===== config.mk =====
export PLATFORM = asap7
export DESIGN_NAME = ov7670_capture_param
export DESIGN_NICKNAME = d
export VERILOG_FILES = /design/src/rtl/ov7670_capture_param.sv
export SDC_FILE = /design/constraint.sdc
export NUM_CORES = 1
export LEC_CHECK = 0
export BUFFER_PORTS_ARGS = -buffer_cell BUFx2_ASAP7_75t_R
export CAP_MARGIN = 5
export CORE_MARGIN = 1
export CORE_UTILIZATION = 55
export CORNER = TC
export CTS_CLUSTER_SIZE = 12
export DETAILED_ROUTE_END_ITERATION = 8
export PLACE_DENSITY = 0.81
export SLEW_MARGIN = 25
export SYNTH_ARGS = -nofsm -noshare
export SYNTH_HDL_FRONTEND = slang
export SYNTH_SLANG_ARGS = --single-unit
export TNS_END_PERCENT = 20

===== constraint.sdc =====
# times in ps, capacitances in fF
create_clock -name pclk -period 360 [get_ports pclk]
set_input_delay 18 -clock pclk [delete_from_list [all_inputs] [get_ports pclk]]
set_output_delay 18 -clock pclk [all_outputs]
set_load 10 [all_outputs]

===== src/rtl/ov7670_capture_param.sv =====
// OV7670 capture front end: assembles byte pairs into RGB565 pixels, converts
// to the configured output format, decimates, and writes them to the frame buffer.
module ov7670_capture_param #(
    parameter int H_ACTIVE = 640,
    parameter int V_ACTIVE = 480,
    parameter int DECIM    = 1,
    parameter int FMT      = 0,
    parameter int PIX_W    = 12,
    parameter int ADDR_W   = 19
) (
    input  logic              pclk,
    input  logic              rst_n,
    input  logic              vsync,
    input  logic              href,
    input  logic [7:0]        d,
    input  logic              enable,
    output logic [ADDR_W-1:0] addr,
    output logic [PIX_W-1:0]  dout,
    output logic              we,
    output logic              frame_done,
    output logic              line_err,
    output logic              ovf
);

    localparam int MAX_ADDR_I = (H_ACTIVE / DECIM) * (V_ACTIVE / DECIM) - 1;
    localparam logic [ADDR_W-1:0] MAX_ADDR = ADDR_W'(MAX_ADDR_I);
    localparam int COL_W = $clog2(H_ACTIVE) + 2;
    localparam int ROW_W = $clog2(V_ACTIVE) + 2;
    localparam int BC_W  = $clog2(2 * H_ACTIVE + 1) + 1;
    localparam logic [BC_W-1:0]  LINE_BYTES = BC_W'(2 * H_ACTIVE);
    localparam logic [COL_W-1:0] COL_MASK   = COL_W'(DECIM - 1);
    localparam logic [ROW_W-1:0] ROW_MASK   = ROW_W'(DECIM - 1);

    typedef enum logic [1:0] {
        IDLE,
        SYNC,
        ACTIVE
    } state_t;

    state_t state, state_next;

    logic              vsync_d;
    logic              href_d;
    logic              phase;
    logic [7:0]        hi_byte;
    logic [COL_W-1:0]  col;
    logic [ROW_W-1:0]  row;
    logic [BC_W-1:0]   byte_cnt;
    logic              full;
    logic [15:0]       pixel;
    logic [PIX_W-1:0]  pix_conv;

    logic vsync_fall;
    logic href_fall;
    logic frame_start;
    logic active_byte;
    logic pix_done;
    logic store_hit;

    assign pixel = {hi_byte, d};

    generate
        if (FMT == 0) begin : g_rgb444
            logic unused_pix;
            assign unused_pix = ^{pixel[11], pixel[6:5], pixel[0]};
            assign pix_conv   = PIX_W'({pixel[15:12], pixel[10:7], pixel[4:1]});
        end else begin : g_rgb565
            assign pix_conv = PIX_W'(pixel);
        end
    endgenerate

    always_ff @(posedge pclk or negedge rst_n) begin
        if (!rst_n) begin
            state <= IDLE;
        end else begin
            state <= state_next;
        end
    end

    // IDLE waits for blanking so capture never starts mid-frame.
    always_comb begin
        state_next  = state;
        vsync_fall  = vsync_d & ~vsync;
        href_fall   = href_d & ~href;
        active_byte = (state == ACTIVE) && !vsync && href;
        pix_done    = active_byte && phase;
        store_hit   = pix_done && ((col & COL_MASK) == '0) && ((row & ROW_MASK) == '0);
        case (state)
            IDLE:    if (vsync) state_next = SYNC;
            SYNC:    if (vsync_fall && enable) state_next = ACTIVE;
            ACTIVE:  if (vsync) state_next = SYNC;
            default: state_next = IDLE;
        endcase
        frame_start = (state == SYNC) && (state_next == ACTIVE);
    end

    always_ff @(posedge pclk or negedge rst_n) begin
        if (!rst_n) begin
            vsync_d    <= 1'b0;
            href_d     <= 1'b0;
            phase      <= 1'b0;
            hi_byte    <= '0;
            col        <= '0;
            row        <= '0;
            byte_cnt   <= '0;
            full       <= 1'b0;
            addr       <= '0;
            dout       <= '0;
            we         <= 1'b0;
            frame_done <= 1'b0;
            line_err   <= 1'b0;
            ovf        <= 1'b0;
        end else begin
            vsync_d    <= vsync;
            href_d     <= href;
            we         <= 1'b0;
            frame_done <= (state == ACTIVE) && vsync;
            phase      <= active_byte ? ~phase : 1'b0;

            if (active_byte && !phase) begin
                hi_byte <= d;
            end

            // Byte count saturates so arbitrarily long lines still flag an error.
            if (frame_start || !href) begin
                byte_cnt <= '0;
            end else if (active_byte && (byte_cnt != '1)) begin
                byte_cnt <= byte_cnt + 1'b1;
            end

            if (frame_start || !href) begin
                col <= '0;
            end else if (pix_done) begin
                col <= col + 1'b1;
            end

            if (frame_start) begin
                row <= '0;
            end else if ((state == ACTIVE) && href_fall) begin
                row <= row + 1'b1;
            end

            if (frame_start) begin
                line_err <= 1'b0;
            end else if ((state == ACTIVE) && href_fall && (byte_cnt != LINE_BYTES)) begin
                line_err <= 1'b1;
            end

            // addr advances after each write; once the last slot is used it
            // stays there and later stores only raise ovf.
            if (frame_start) begin
                addr <= '0;
                full <= 1'b0;
                ovf  <= 1'b0;
            end else begin
                if (we) begin
                    if (addr == MAX_ADDR) begin
                        full <= 1'b1;
                    end else begin
                        addr <= addr + 1'b1;
                    end
                end
                if (store_hit) begin
                    if (full) begin
                        ovf <= 1'b1;
                    end else begin
                        we   <= 1'b1;
                        dout <= pix_conv;
                    end
                end
            end
        end
    end

endmodule


===== asap7_excerpts/config.mk =====
# Excerpt of asap7/config.mk
# The design's config.mk overrides what is set with ?=.
export DONT_USE_CELLS          = *x1p*_ASAP7* *xp*_ASAP7*
export DONT_USE_CELLS          += SDF* ICG*
export IO_PLACER_H             ?= M4
export IO_PLACER_V             ?= M5
export MIN_ROUTING_LAYER       ?= M2
export MIN_CLK_ROUTING_LAYER   ?= M4
export MAX_ROUTING_LAYER       ?= M7

===== asap7_excerpts/tech.lef =====
# Excerpt of asap7/lef/asap7_tech_1x_201209.lef
LAYER M1
  TYPE ROUTING ;
  DIRECTION VERTICAL ;
  PITCH 0.036 ;
  WIDTH 0.018 ;
END M1
LAYER M2
  TYPE ROUTING ;
  DIRECTION HORIZONTAL ;
  WIDTH 0.018 ;
  PITCH 0.045 0.036 ;
END M2
LAYER M3
  TYPE ROUTING ;
  DIRECTION VERTICAL ;
  PITCH 0.036 ;
  WIDTH 0.018 ;
END M3
LAYER M4
  TYPE ROUTING ;
  DIRECTION HORIZONTAL ;
  PITCH 0.048 ;
  WIDTH 0.024 ;
END M4
LAYER M5
  TYPE ROUTING ;
  DIRECTION VERTICAL ;
  PITCH 0.048 ;
  WIDTH 0.024 ;
END M5
LAYER M6
  TYPE ROUTING ;
  DIRECTION HORIZONTAL ;
  PITCH 0.064 ;
  WIDTH 0.032 ;
END M6
LAYER M7
  TYPE ROUTING ;
  DIRECTION VERTICAL ;
  PITCH 0.064 ;
  WIDTH 0.032 ;
  TYPE ROUTING ;
  DIRECTION VERTICAL ;
END M7
# Excerpt of asap7/lef/asap7sc7p5t_28_R_1x_220121a.lef
SITE asap7sc7p5t
  CLASS CORE ;
  SIZE 0.054 BY 0.270 ;
END asap7sc7p5t

===== asap7_excerpts/setRC.tcl =====
# Excerpt of asap7/setRC.tcl
# Resistance in kohm and capacitance in fF, per um of wire. Final timing uses extracted values instead.
set_layer_rc -layer M2 -resistance 4.62311E-02 -capacitance 1.84542E-01
set_layer_rc -layer M3 -resistance 3.63251E-02 -capacitance 1.53955E-01
set_layer_rc -layer M4 -resistance 2.03083E-02 -capacitance 1.89434E-01
set_layer_rc -layer M5 -resistance 1.93005E-02 -capacitance 1.71593E-01
set_layer_rc -layer M6 -resistance 1.18619E-02 -capacitance 1.76146E-01
set_layer_rc -layer M7 -resistance 1.25311E-02 -capacitance 1.47030E-01
set_wire_rc -signal -resistance 3.23151E-02 -capacitance 1.73323E-01
set_wire_rc -clock -resistance 5.13971E-02 -capacitance 1.44549E-01

===== asap7_excerpts/cells.lib =====
/* Parts of the Liberty data used for synthesis and timing (excerpt, values as in the source). It
   holds, for a selection of cell families, the type with the most total area after synthesis (run
   1). Some cells of the worst setup path after synthesis (run 1) are included. Some of that path's
   arcs have their delay table, with only the index points near the path's slews and loads. Of an
   arc's conditions, only those that set its delay on the path are kept. Further tables are
   examples, with their first few index points only. Units and nominal conditions, the same in each
   file, are given once. Other cells, attributes and tables are omitted. */
/* asap7/lib/NLDM/asap7sc7p5t_INVBUF_RVT_TT_nldm_220122.lib.gz */
library (asap7sc7p5t_INVBUF_RVT_TT_nldm_211120) {
  delay_model : table_lookup;
  capacitive_load_unit (1,ff);
  leakage_power_unit : "1pW";
  time_unit : "1ps";
  voltage_unit : "1V";
  input_threshold_pct_fall : 50;
  input_threshold_pct_rise : 50;
  nom_temperature : 25;
  nom_voltage : 0.7;
  output_threshold_pct_fall : 50;
  output_threshold_pct_rise : 50;
  slew_lower_threshold_pct_fall : 10;
  slew_lower_threshold_pct_rise : 10;
  slew_upper_threshold_pct_fall : 90;
  slew_upper_threshold_pct_rise : 90;
  operating_conditions (PVT_0P7V_25C) {
    process : 1;
    temperature : 25;
    voltage : 0.7;
  }
  cell (INVx1_ASAP7_75t_R) {
    area : 0.04374;
    leakage_power () {
      value : 51.1588;
    }
    pin (Y) {
      direction : output;
      function : "!A";
      max_capacitance : 46.08;
    }
    pin (A) {
      direction : input;
      capacitance : 0.619928;
      rise_capacitance : 0.619928;
      fall_capacitance : 0.619647;
    }
  }
}
/* asap7/lib/NLDM/asap7sc7p5t_OA_RVT_TT_nldm_211120.lib.gz */
library (asap7sc7p5t_OA_RVT_TT_nldm_211120) {
  cell (OA21x2_ASAP7_75t_R) {
    area : 0.10206;
    leakage_power () {
      value : 177.822;
    }
    pin (Y) {
      direction : output;
      function : "(A1 * B) + (A2 * B)";
      max_capacitance : 92.16;
    }
    pin (A1) {
      direction : input;
      capacitance : 0.554684;
      rise_capacitance : 0.547145;
      fall_capacitance : 0.554684;
    }
    pin (A2) {
      direction : input;
      capacitance : 0.584891;
      rise_capacitance : 0.583924;
      fall_capacitance : 0.584891;
    }
    pin (B) {
      direction : input;
      capacitance : 0.572654;
      rise_capacitance : 0.572654;
      fall_capacitance : 0.565111;
    }
  }
}
/* asap7/lib/NLDM/asap7sc7p5t_SEQ_RVT_TT_nldm_220123.lib */
library (asap7sc7p5t_SEQ_RVT_TT_nldm_220123) {
  lu_table_template (delay_template_7x7) {
    variable_1 : input_net_transition;
    variable_2 : total_output_net_capacitance;
  }
  power_lut_template (passive_power_template_7x1) {
    variable_1 : input_transition_time;
  }
  cell (DFFASRHQNx1_ASAP7_75t_R) {
    area : 0.37908;
    leakage_power () {
      value : 288.555;
    }
    pin (QN) {
      direction : output;
      function : "IQN";
      max_capacitance : 46.08;
      timing () {
        related_pin : "CLK";
        timing_sense : non_unate;
        timing_type : rising_edge;
        cell_fall (delay_template_7x7) {
          index_1 ("5, 10");
          index_2 ("2.88, 5.76, 11.52");
          values ( \
            "67.2161, 80.6453, 102.26", \
            "68.9454, 82.3745, 103.994" \
          );
        }
      }
    }
    pin (CLK) {
      direction : input;
      capacitance : 0.462899;
      rise_capacitance : 0.462899;
      fall_capacitance : 0.461096;
      internal_power () {
        when : "(!D * !RESETN * !SETN * !QN)";
        rise_power (passive_power_template_7x1) {
          index_1 ("5, 10");
          values ( \
            "0.267014, 0.264108" \
          );
        }
      }
    }
    pin (D) {
      direction : input;
      capacitance : 0.561679;
      rise_capacitance : 0.561679;
      fall_capacitance : 0.558755;
    }
    pin (RESETN) {
      direction : input;
      capacitance : 0.73979;
      rise_capacitance : 0.73979;
      fall_capacitance : 0.737324;
    }
    pin (SETN) {
      direction : input;
      capacitance : 1.07945;
      rise_capacitance : 1.07724;
      fall_capacitance : 1.07945;
    }
    ff (IQN,IQNN) {
      clear : "!SETN";
      clocked_on : "CLK";
      next_state : "!D";
      preset : "!RESETN";
    }
  }
}
/* asap7/lib/NLDM/asap7sc7p5t_SIMPLE_RVT_TT_nldm_211120.lib.gz */
library (asap7sc7p5t_SIMPLE_RVT_TT_nldm_211120) {
  lu_table_template (delay_template_7x7_x1) {
    variable_1 : input_net_transition;
    variable_2 : total_output_net_capacitance;
  }
  cell (AND2x4_ASAP7_75t_R) {
    area : 0.1458;
    pin (Y) {
      direction : output;
      function : "(A * B)";
      max_capacitance : 184.32;
      timing () {
        related_pin : "B";
        timing_sense : positive_unate;
        timing_type : combinational;
        cell_rise (delay_template_7x7_x1) {
          index_1 ("10, 20");
          index_2 ("2.88, 5.76");
          values ( \
            "20.1789, 23.7591", \
            "23.3771, 26.9482" \
          );
        }
      }
    }
    pin (A) {
      direction : input;
      capacitance : 1.02282;
      rise_capacitance : 1.02282;
      fall_capacitance : 1.00014;
    }
    pin (B) {
      direction : input;
      capacitance : 0.986417;
      rise_capacitance : 0.98545;
      fall_capacitance : 0.986417;
    }
  }
  cell (NAND2x1_ASAP7_75t_R) {
    area : 0.08748;
    leakage_power () {
      value : 91.2355;
    }
    pin (Y) {
      direction : output;
      function : "(!A) + (!B)";
      max_capacitance : 46.08;
    }
    pin (A) {
      direction : input;
      capacitance : 0.990183;
      rise_capacitance : 0.990183;
      fall_capacitance : 0.953971;
    }
    pin (B) {
      direction : input;
      capacitance : 0.990331;
      rise_capacitance : 0.988843;
      fall_capacitance : 0.990331;
    }
  }
  cell (OR4x1_ASAP7_75t_R) {
    area : 0.10206;
    leakage_power () {
      value : 88.8269;
    }
    pin (Y) {
      direction : output;
      function : "(A) + (B) + (C) + (D)";
      max_capacitance : 46.08;
      timing () {
        related_pin : "D";
        timing_sense : positive_unate;
        timing_type : combinational;
        cell_fall (delay_template_7x7_x1) {
          index_1 ("20, 40");
          index_2 ("2.88, 5.76");
          values ( \
            "50.2253, 61.2706", \
            "53.5922, 64.6341" \
          );
        }
      }
    }
    pin (A) {
      direction : input;
      capacitance : 0.596175;
      rise_capacitance : 0.596175;
      fall_capacitance : 0.592498;
    }
    pin (B) {
      direction : input;
      capacitance : 0.551855;
      rise_capacitance : 0.541074;
      fall_capacitance : 0.551855;
    }
    pin (C) {
      direction : input;
      capacitance : 0.547777;
      rise_capacitance : 0.537029;
      fall_capacitance : 0.547777;
    }
    pin (D) {
      direction : input;
      capacitance : 0.567232;
      rise_capacitance : 0.554792;
      fall_capacitance : 0.567232;
    }
  }
  cell (OR5x1_ASAP7_75t_R) {
    area : 0.11664;
    pin (Y) {
      direction : output;
      function : "(A) + (B) + (C) + (D) + (E)";
      max_capacitance : 46.08;
      timing () {
        related_pin : "D";
        timing_sense : positive_unate;
        timing_type : combinational;
        cell_fall (delay_template_7x7_x1) {
          index_1 ("10, 20, 40");
          index_2 ("0.72, 1.44, 2.88, 5.76");
          values ( \
            "45.8259, 50.3696, 57.6235, 69.4994", \
            "47.8468, 52.3726, 59.6515, 71.5095", \
            "51.3961, 55.9351, 63.1926, 75.0521" \
          );
        }
      }
      timing () {
        related_pin : "E";
        timing_sense : positive_unate;
        timing_type : combinational;
        cell_fall (delay_template_7x7_x1) {
          index_1 ("40, 80, 160");
          index_2 ("1.44, 2.88");
          values ( \
            "56.1852, 63.4548", \
            "61.1164, 68.4875", \
            "67.5539, 75.1443" \
          );
        }
      }
    }
    pin (A) {
      direction : input;
      capacitance : 0.516661;
      rise_capacitance : 0.516661;
      fall_capacitance : 0.515297;
    }
    pin (B) {
      direction : input;
      capacitance : 0.469667;
      rise_capacitance : 0.458156;
      fall_capacitance : 0.469667;
    }
    pin (C) {
      direction : input;
      capacitance : 0.468006;
      rise_capacitance : 0.456165;
      fall_capacitance : 0.468006;
    }
    pin (D) {
      direction : input;
      capacitance : 0.468636;
      rise_capacitance : 0.457041;
      fall_capacitance : 0.468636;
    }
    pin (E) {
      direction : input;
      capacitance : 0.505944;
      rise_capacitance : 0.493509;
      fall_capacitance : 0.505944;
    }
  }
  cell (XOR2x2_ASAP7_75t_R) {
    area : 0.16038;
    pin (Y) {
      direction : output;
      function : "(A * !B) + (!A * B)";
      max_capacitance : 92.16;
      timing () {
        related_pin : "B";
        timing_sense : negative_unate;
        timing_type : combinational;
        when : "A";
        cell_rise (delay_template_7x7_x1) {
          index_1 ("20, 40");
          index_2 ("1.44, 2.88, 5.76");
          values ( \
            "37.7394, 41.5295, 48.0387", \
            "43.6157, 47.4716, 53.9766" \
          );
        }
      }
    }
    pin (A) {
      direction : input;
      capacitance : 0.920837;
      rise_capacitance : 0.839147;
      fall_capacitance : 0.920837;
    }
    pin (B) {
      direction : input;
      capacitance : 0.972031;
      rise_capacitance : 0.972031;
      fall_capacitance : 0.964337;
    }
  }
}

======== Use of the excerpt's cells after synthesis (run 1) ========
cells by type
  cell              count  area (µm²)
  DFFASRHQNx1       60     22.745
  INVx1             53     2.318
  OA21x2            22     2.245
  NAND2x1           25     2.187
  OR4x1             15     1.531
  OR5x1             6      0.700
  XOR2x2            2      0.321
  AND2x4            1      0.146
  other types (21)  104    10.993
  total             288    43.186

======== Cell delays on the worst setup path before layout (run 1) ========
OpenSTA, ideal clock, no wires.
start of the path
  kind .................................... flip-flop to flip-flop
  clock arrival at the launching flip-flop .. 0.0 ps
arc by arc
  cell         timing arc  edges         input slew (ps)  fanout  load (fF)  cell delay (ps)  output arrival (ps)
  DFFASRHQNx1  CLK -> QN   rise -> fall  0.0              6       4.12       71.3             71.3
  OR5x1        E -> Y      fall -> fall  46.0             4       2.62       62.9             134.2
  OR4x1        D -> Y      fall -> fall  30.0             7       4.15       56.8             191.0
  OR5x1        D -> Y      fall -> fall  37.0             2       1.51       55.7             246.7
  XOR2x2       B -> Y      fall -> rise  22.3             1       0.99       37.2             283.9
  AND2x4       B -> Y      rise -> rise  11.2             1       0.56       17.7             301.6
at the end point
  arrival time ............................ 301.6 ps
  data required time ...................... 341.5 ps
  slack ................................... 39.9 ps

==> results.yml, run 1 <==
critical_path:
  end_kind: "flop"
  cp-startpoint: "byte_cnt[4]$_DFFE_PN0P_"
  crit_path_end: "byte_cnt[10]$_DFFE_PN0P_"
  path_class: "reg -> reg"
  reg2reg_from: "byte_cnt[4]$_DFFE_PN0P_"
  cpPeakStageDelay_ps: 73
  r2r_slack_ps: 34
  critPathBufInv: 0
  r2r_cells: 5
  cpMaxStageDelayCell: "DFFASRHQNx1"
  crit_fanout: 7
  critPathLaunchType: "flop"
  worst-path-stages: 5
  path_common_cell: "OR5x1"
  crit_chain: "OR5x1 -> OR4x1 -> OR5x1 -> XOR2x2 -> AND2x4"
  cp.arrival_ps: 371
  cp_data_required_time_ps: 405
  reg2reg_to: "byte_cnt[10]$_DFFE_PN0P_"
  cpLargestDelayFamily: "simple AND/OR/NAND/NOR gates"
routing:
  dr.pass1.iters: 4
  drtAntennaViolNets: 0
  wl_per_cell_um: 1.60
  routed-via-count: 3125
  drc: 0
  vias_per_cell: 6.31
  routed_wl_um: 790
  drt-initial-drc-count: 88
cells_and_area:
  syn_to_final_growth_pct: 25.6
  final_cell_mix: "81 x BUFx2, 60 x DFFASRHQNx1, 60 x TIEHIx1"
  n_fill_cell: 414
  diodes: 0
  layout_commonest_cell: "BUFx2"
  drive_gt1_share_pct: 34.1
  fin_nets: 439
  final-seq-area_um2: 22.7
  final_area_um2: 54.3
  multi_input_area_um2: 17.5
logic_synthesis:
  netlist_instances: 288
  synth_seq_area_share_pct: 52.7
  synthTopCellsByArea: "DFFASRHQNx1 53%, INVx1 5.4%, OA21x2 5.2%"
  synth_top_cell_area_share_pct: 52.7
  synth_area_um2: 43.2
  synth_top_area_cell: "DFFASRHQNx1"
  ys_types: 29
  ys_warn_count: 1
  syn_area_per_cell_um2: 0.150
  ys_ff_latch: 60
power:
  p_leak_uw: 0.0393
  seq_power_share_pct: 42.9
  p_int_uw: 220
  pwr-share-clk_pct: 42.4
  p_per_area_mw_per_mm2: 6070
  p_switching_uw: 109
  power_frac_comb_pct: 14.7
  switching_share_pct: 33.0
  ir_drop_uv: 1860
  total_power_uw: 329
die:
  die_h_um: 10.9
  dieArea_um2: 118
  rows: 32
  io_pins: 48
  core-area_um2: 76.0
  die_x_um: 10.9
  start_util_pct: 56.8
cts:
  cts_max_path_buffers: 2
  postCtsHoldBufs: 24
  cts_tree: "done"
  numCtsBuffers: 9
  clock_sinks: 60
  clkTransAtPathRegs_ps: 32
  post_cts_resized: 0
  ctsHtreeMaxLevel: 3
  clock_latency_ps: 63
  post-cts-setup-buffer-count: 0
  root_buffer: "BUFx2"
timing:
  holdWs_ps: 2.70
  final_hold_viol_count: 0
  setup_viol_count_final: 0
  final_max_slew_viol_count: 0
  fin_skew_ps: 6.93
  min_period_over_period_pct: 90.5
  period_needed_ps: 326
  setup_ws_ps: 34.3
  fmax_mhz: 3070
  tns_ps: 0
  relSlewSlack_pct: 47.1
  grt_setup_unrepaired: "no"
  worst_pin_slew_ps: 169
placed_design:
  io_buffers: 47
  hpwl_um: 555
  place_congestion: 0.525
  post-place-ws_ps: 42.2
  place_area_um2: 50.9
grt:
  grt_overflow_total: 0
  grt_pass1_wl_mm: 1.31
  grt_start_max_net_pins: 54
  track_usage_pct: 8.48
  first_global_vias: 2890
hold_path:
  hold_class: "in -> async"
flow_run:
  drv_cap: 0
run_status:
  status: "finished clean"
## kinds of logic (layout without fill, tap and decap cells)
group	Yosys count	count (layout)	share of synthesized area, %
other	1	60	0.101
XOR/XNOR	5	5	1.92
flip-flops	60	60	52.7
AO/OA/AOI/OAI	58	58	15.9
buffers and inverters	61	145	6.72
AND/OR/NAND/NOR	103	103	22.7
## power by group through the flow
stage	Clock [µW]	Sequential (µW)	Combinational [µW]
global placement	0	145	43.4
CTS	141	141	48.2
finish	139	141	48.4
detailed placement	0	146	43.9
floorplan	0	145	32.5
global route	147	142	50.7
## through the flow
stage / utilization [%] / cells
after floorplan: - / 347
after global placement: 66.9 / 455
after detailed placement: 67.0 / 455
after CTS: 71.3 / 495
after global routing: 71.3 / 495
final: 71.3 / 495
## sequential cells by signal, summed over array words and instances (netlist names)
| name | flops |
|---|---|
| state | 2 |
| dout | 12 |
| addr | 19 |
| href_d | 1 |
| byte_cnt | 12 |
| we | 1 |
| full | 1 |
| phase | 1 |
| ovf | 1 |
| line_err | 1 |
| frame_done | 1 |
| hi_byte | 7 |
| vsync_d | 1 |
## how the worst min path moves through the flow
stage,start,end,slack [ps],cells after the start
6_report,rst_n,addr[11]$_DFFE_PN0P_,3,3
5_1_grt,d[1],dout[0]$_DFFE_PN0P_,0.2,4
4_1_cts,d[3],dout[2]$_DFFE_PN0P_,4,4
3_5_place_dp,href,href_d$_DFF_PN0_,29,1
3_3_place_gp,href,href_d$_DFF_PN0_,29,1
2_1_floorplan,rst_n,addr[0]$_DFFE_PN0P_,-3,0
## worst min-delay path, delay by kind of cell
kind | cells | cell delay (ps)
buffers and inverters | 3 | 87
## layout make-up
type / instances / area share [%]
Sequential cell: 60 / 41.9
Multi-Input combinational cell: 166 / 32.2
Timing Repair Buffer: 76 / 10.4
Tie cell: 60 / 4.84
Inverter: 53 / 4.27
Tap cell: 64 / 3.44
Clock buffer: 14 / 2.61
Clock inverter: 2 / 0.296
## routing by layer
layer	up-vias	global-route usage (%)	wire, µm
M3	203	16.4	386
M7	-	0	0
M5	0	3.37	31
M1	1184	-	-
M6	0	0	0
M2	1703	19.2	292
M4	35	2.84	80
## cell usage after synthesis
| master | n |
|---|---|
| AO21x1 | 10 |
| OA22x2 | 1 |
| XNOR2x2 | 1 |
| OA211x2 | 8 |
| XOR2x2 | 2 |
| AOI221x1 | 1 |
| OA21x2 | 22 |
| OR3x1 | 11 |
| OAI21x1 | 6 |
| OR4x1 | 15 |
| BUFx2 | 8 |
| NOR2x1 | 4 |
| OR5x1 | 6 |
| AND2x4 | 1 |
| OR2x2 | 4 |
| AO31x2 | 3 |
| AND2x2 | 11 |
| DFFASRHQNx1 | 60 |
| AOI211x1 | 1 |
| AND4x1 | 5 |
| OA31x2 | 2 |
| NAND2x1 | 25 |
| NOR3x1 | 3 |
| XNOR2x1 | 2 |
| INVx1 | 53 |
| AOI21x1 | 4 |
| AND5x1 | 1 |
| AND3x1 | 17 |
| TIEHIx1 | 1 |
Power figures use the tool's default switching activity.
==> inputs of run 2 (changes only) <==
--- a/config.mk
+++ b/config.mk
@@ -7,7 +7,7 @@
 export LEC_CHECK = 0
 export BUFFER_PORTS_ARGS = -buffer_cell BUFx2_ASAP7_75t_R
 export CAP_MARGIN = 5
-export CORE_MARGIN = 1
+export CORE_MARGIN = 1.2
 export CORE_UTILIZATION = 55
 export CORNER = TC
 export CTS_CLUSTER_SIZE = 12
==> constraint.sdc (replaced) <==
# times in ps, capacitances in fF
create_clock -name pclk -period 360 [get_ports pclk]
set_input_delay 36 -clock pclk [delete_from_list [all_inputs] [get_ports pclk]]
set_output_delay 36 -clock pclk [all_outputs]
set_load 10 [all_outputs]
==> results.yml, run 2 (synthesis results as in run 1) <==
run_status:
  status: "finished clean"
critical_path:
  critPathLaunchType: "flop"
  crit_fanout: 7
  cp-startpoint: "byte_cnt[1]$_DFFE_PN0P_"
  cp_data_required_time_ps: 404
  r2r_slack_ps: 34
  r2r_cells: 5
  path_class: "reg -> reg"
  reg2reg_to: "byte_cnt[10]$_DFFE_PN0P_"
  reg2reg_from: "byte_cnt[1]$_DFFE_PN0P_"
  crit_path_end: "byte_cnt[10]$_DFFE_PN0P_"
  cp.arrival_ps: 370
  end_kind: "flop"
cells_and_area:
  drive_gt1_share_pct: 33.0
  syn_to_final_growth_pct: 25.6
  layout_commonest_cell: "BUFx2"
  reg_top3: "addr x19, byte_cnt x12, dout x12"
  final_cell_mix: "72 x BUFx2, 60 x DFFASRHQNx1, 60 x TIEHIx1"
  largest_register: "addr"
  diodes: 0
  n_fill_cell: 397
  fin_nets: 432
  largest_reg_flops: 19
power:
  p_per_area_mw_per_mm2: 6160
  p_leak_uw: 0.0397
  ir_drop_uv: 1880
  total_power_uw: 334
cts:
  clock_sinks: 60
  clkTransAtPathRegs_ps: 28
  post_cts_resized: 0
  post-cts-setup-buffer-count: 0
  cts_max_path_buffers: 2
  cts_tree: "done"
  clock_latency_ps: 62
  root_buffer: "BUFx2"
  postCtsHoldBufs: 14
  numCtsBuffers: 9
  ctsHtreeMaxLevel: 3
die:
  die_h_um: 11.3
  io_pins: 48
  rows: 32
  start_util_pct: 56.8
  core-area_um2: 76.0
  die_x_um: 11.3
  dieArea_um2: 127
timing:
  worst_pin_slew_ps: 133
  fin_skew_ps: 6.28
  setup_ws_ps: 33.8
  relSlewSlack_pct: 58.5
  fmax_mhz: 3070
  period_needed_ps: 326
  grt_setup_unrepaired: "no"
  min_period_over_period_pct: 90.6
  final_hold_viol_count: 0
  final_max_slew_viol_count: 0
  tns_ps: 0
  setup_viol_count_final: 0
routing:
  drt-initial-drc-count: 84
  routed_wl_um: 777
  vias_per_cell: 6.32
  routed-via-count: 3082
  wirelength_m2_um: 275
  wl_per_cell_um: 1.59
  drtAntennaViolNets: 0
  dr.pass1.iters: 3
  wl_m3_um: 388
  wl_m4_um: 85
  drc: 0
hold_path:
  hold_class: "in -> reg"
  min_from: "d[3]"
flow_run:
  drv_cap: 0
placed_design:
  post-place-ws_ps: 41.1
  io_buffers: 47
  place_congestion: 0.529
  hpwl_um: 582
grt:
  first_global_vias: 2899
  grt_pass1_wl_mm: 1.31
  grt_start_max_net_pins: 26
  track_usage_pct: 7.98
  grt_overflow_total: 0
-- run 2: changes by cell type in the layout (fill, tap and decap cells not counted), sizes merged --
cell and change:
BUF -7
-- run 2: worst min path at each step --
stage                                to  slack, ps  depth (start not counted)
floorplan           addr[0]$_DFFE_PN0P_         15                          0
global placement       href_d$_DFF_PN0_         47                          1
detailed placement  addr[1]$_DFFE_PN0P_         47                          1
CTS                  state[1]$_DFF_PN0_          2                          3
global route        dout[2]$_DFFE_PN0P_          3                          3
finish              dout[2]$_DFFE_PN0P_          8                          3
-- run 2: routing by layer --
layer	share of wire [%]	vias to the layer above	GRT usage, %
M1	-	1171	-
M3	50	200	15.7
M4	11	31	2.44
M5	3.5	0	3.09
M2	35	1680	18.1
M6	0	0	0
M7	0	-	0
-- run 2: worst max-delay path, stage by stage, from the launching register on --
cell and delay, ps:
DFFASRHQNx1 78, OR5x1 58, OR4x1 60, OR5x1 58, XOR2x2 38, AND2x4 18
-- run 2: report_power, final --
part           internal, µW  total (µW)  switching [µW]  leakage (µW)
Combinational          18.8        49.0            30.2        0.0285
Sequential              135         141            6.70       0.00917
Clock                  73.7         144            70.3       0.00200
-- run 2: final cells by class --
type	instances	area (µm²)	share of cell area, %
clock buffer	14	1.52	2.79
clock inverter	2	0.146	0.269
inverter	53	2.32	4.27
multi-input combinational	166	17.5	32.2
sequential	60	22.7	41.9
tap	64	1.87	3.44
tie	60	2.62	4.84
timing repair buffer	69	5.54	10.2
-- run 2: stage by stage --
step,hold slack (ps),utilization [%],instances,cell area [µm²]
5_1_grt,3.38,71.3,488,54.3
6_report,8.24,71.3,488,54.3
4_1_cts,1.98,71.2,487,54.2
3_5_place_dp,46.8,67.7,457,51.5
2_1_floorplan,14.8,-,347,45.8
3_3_place_gp,47.0,66.9,455,50.9
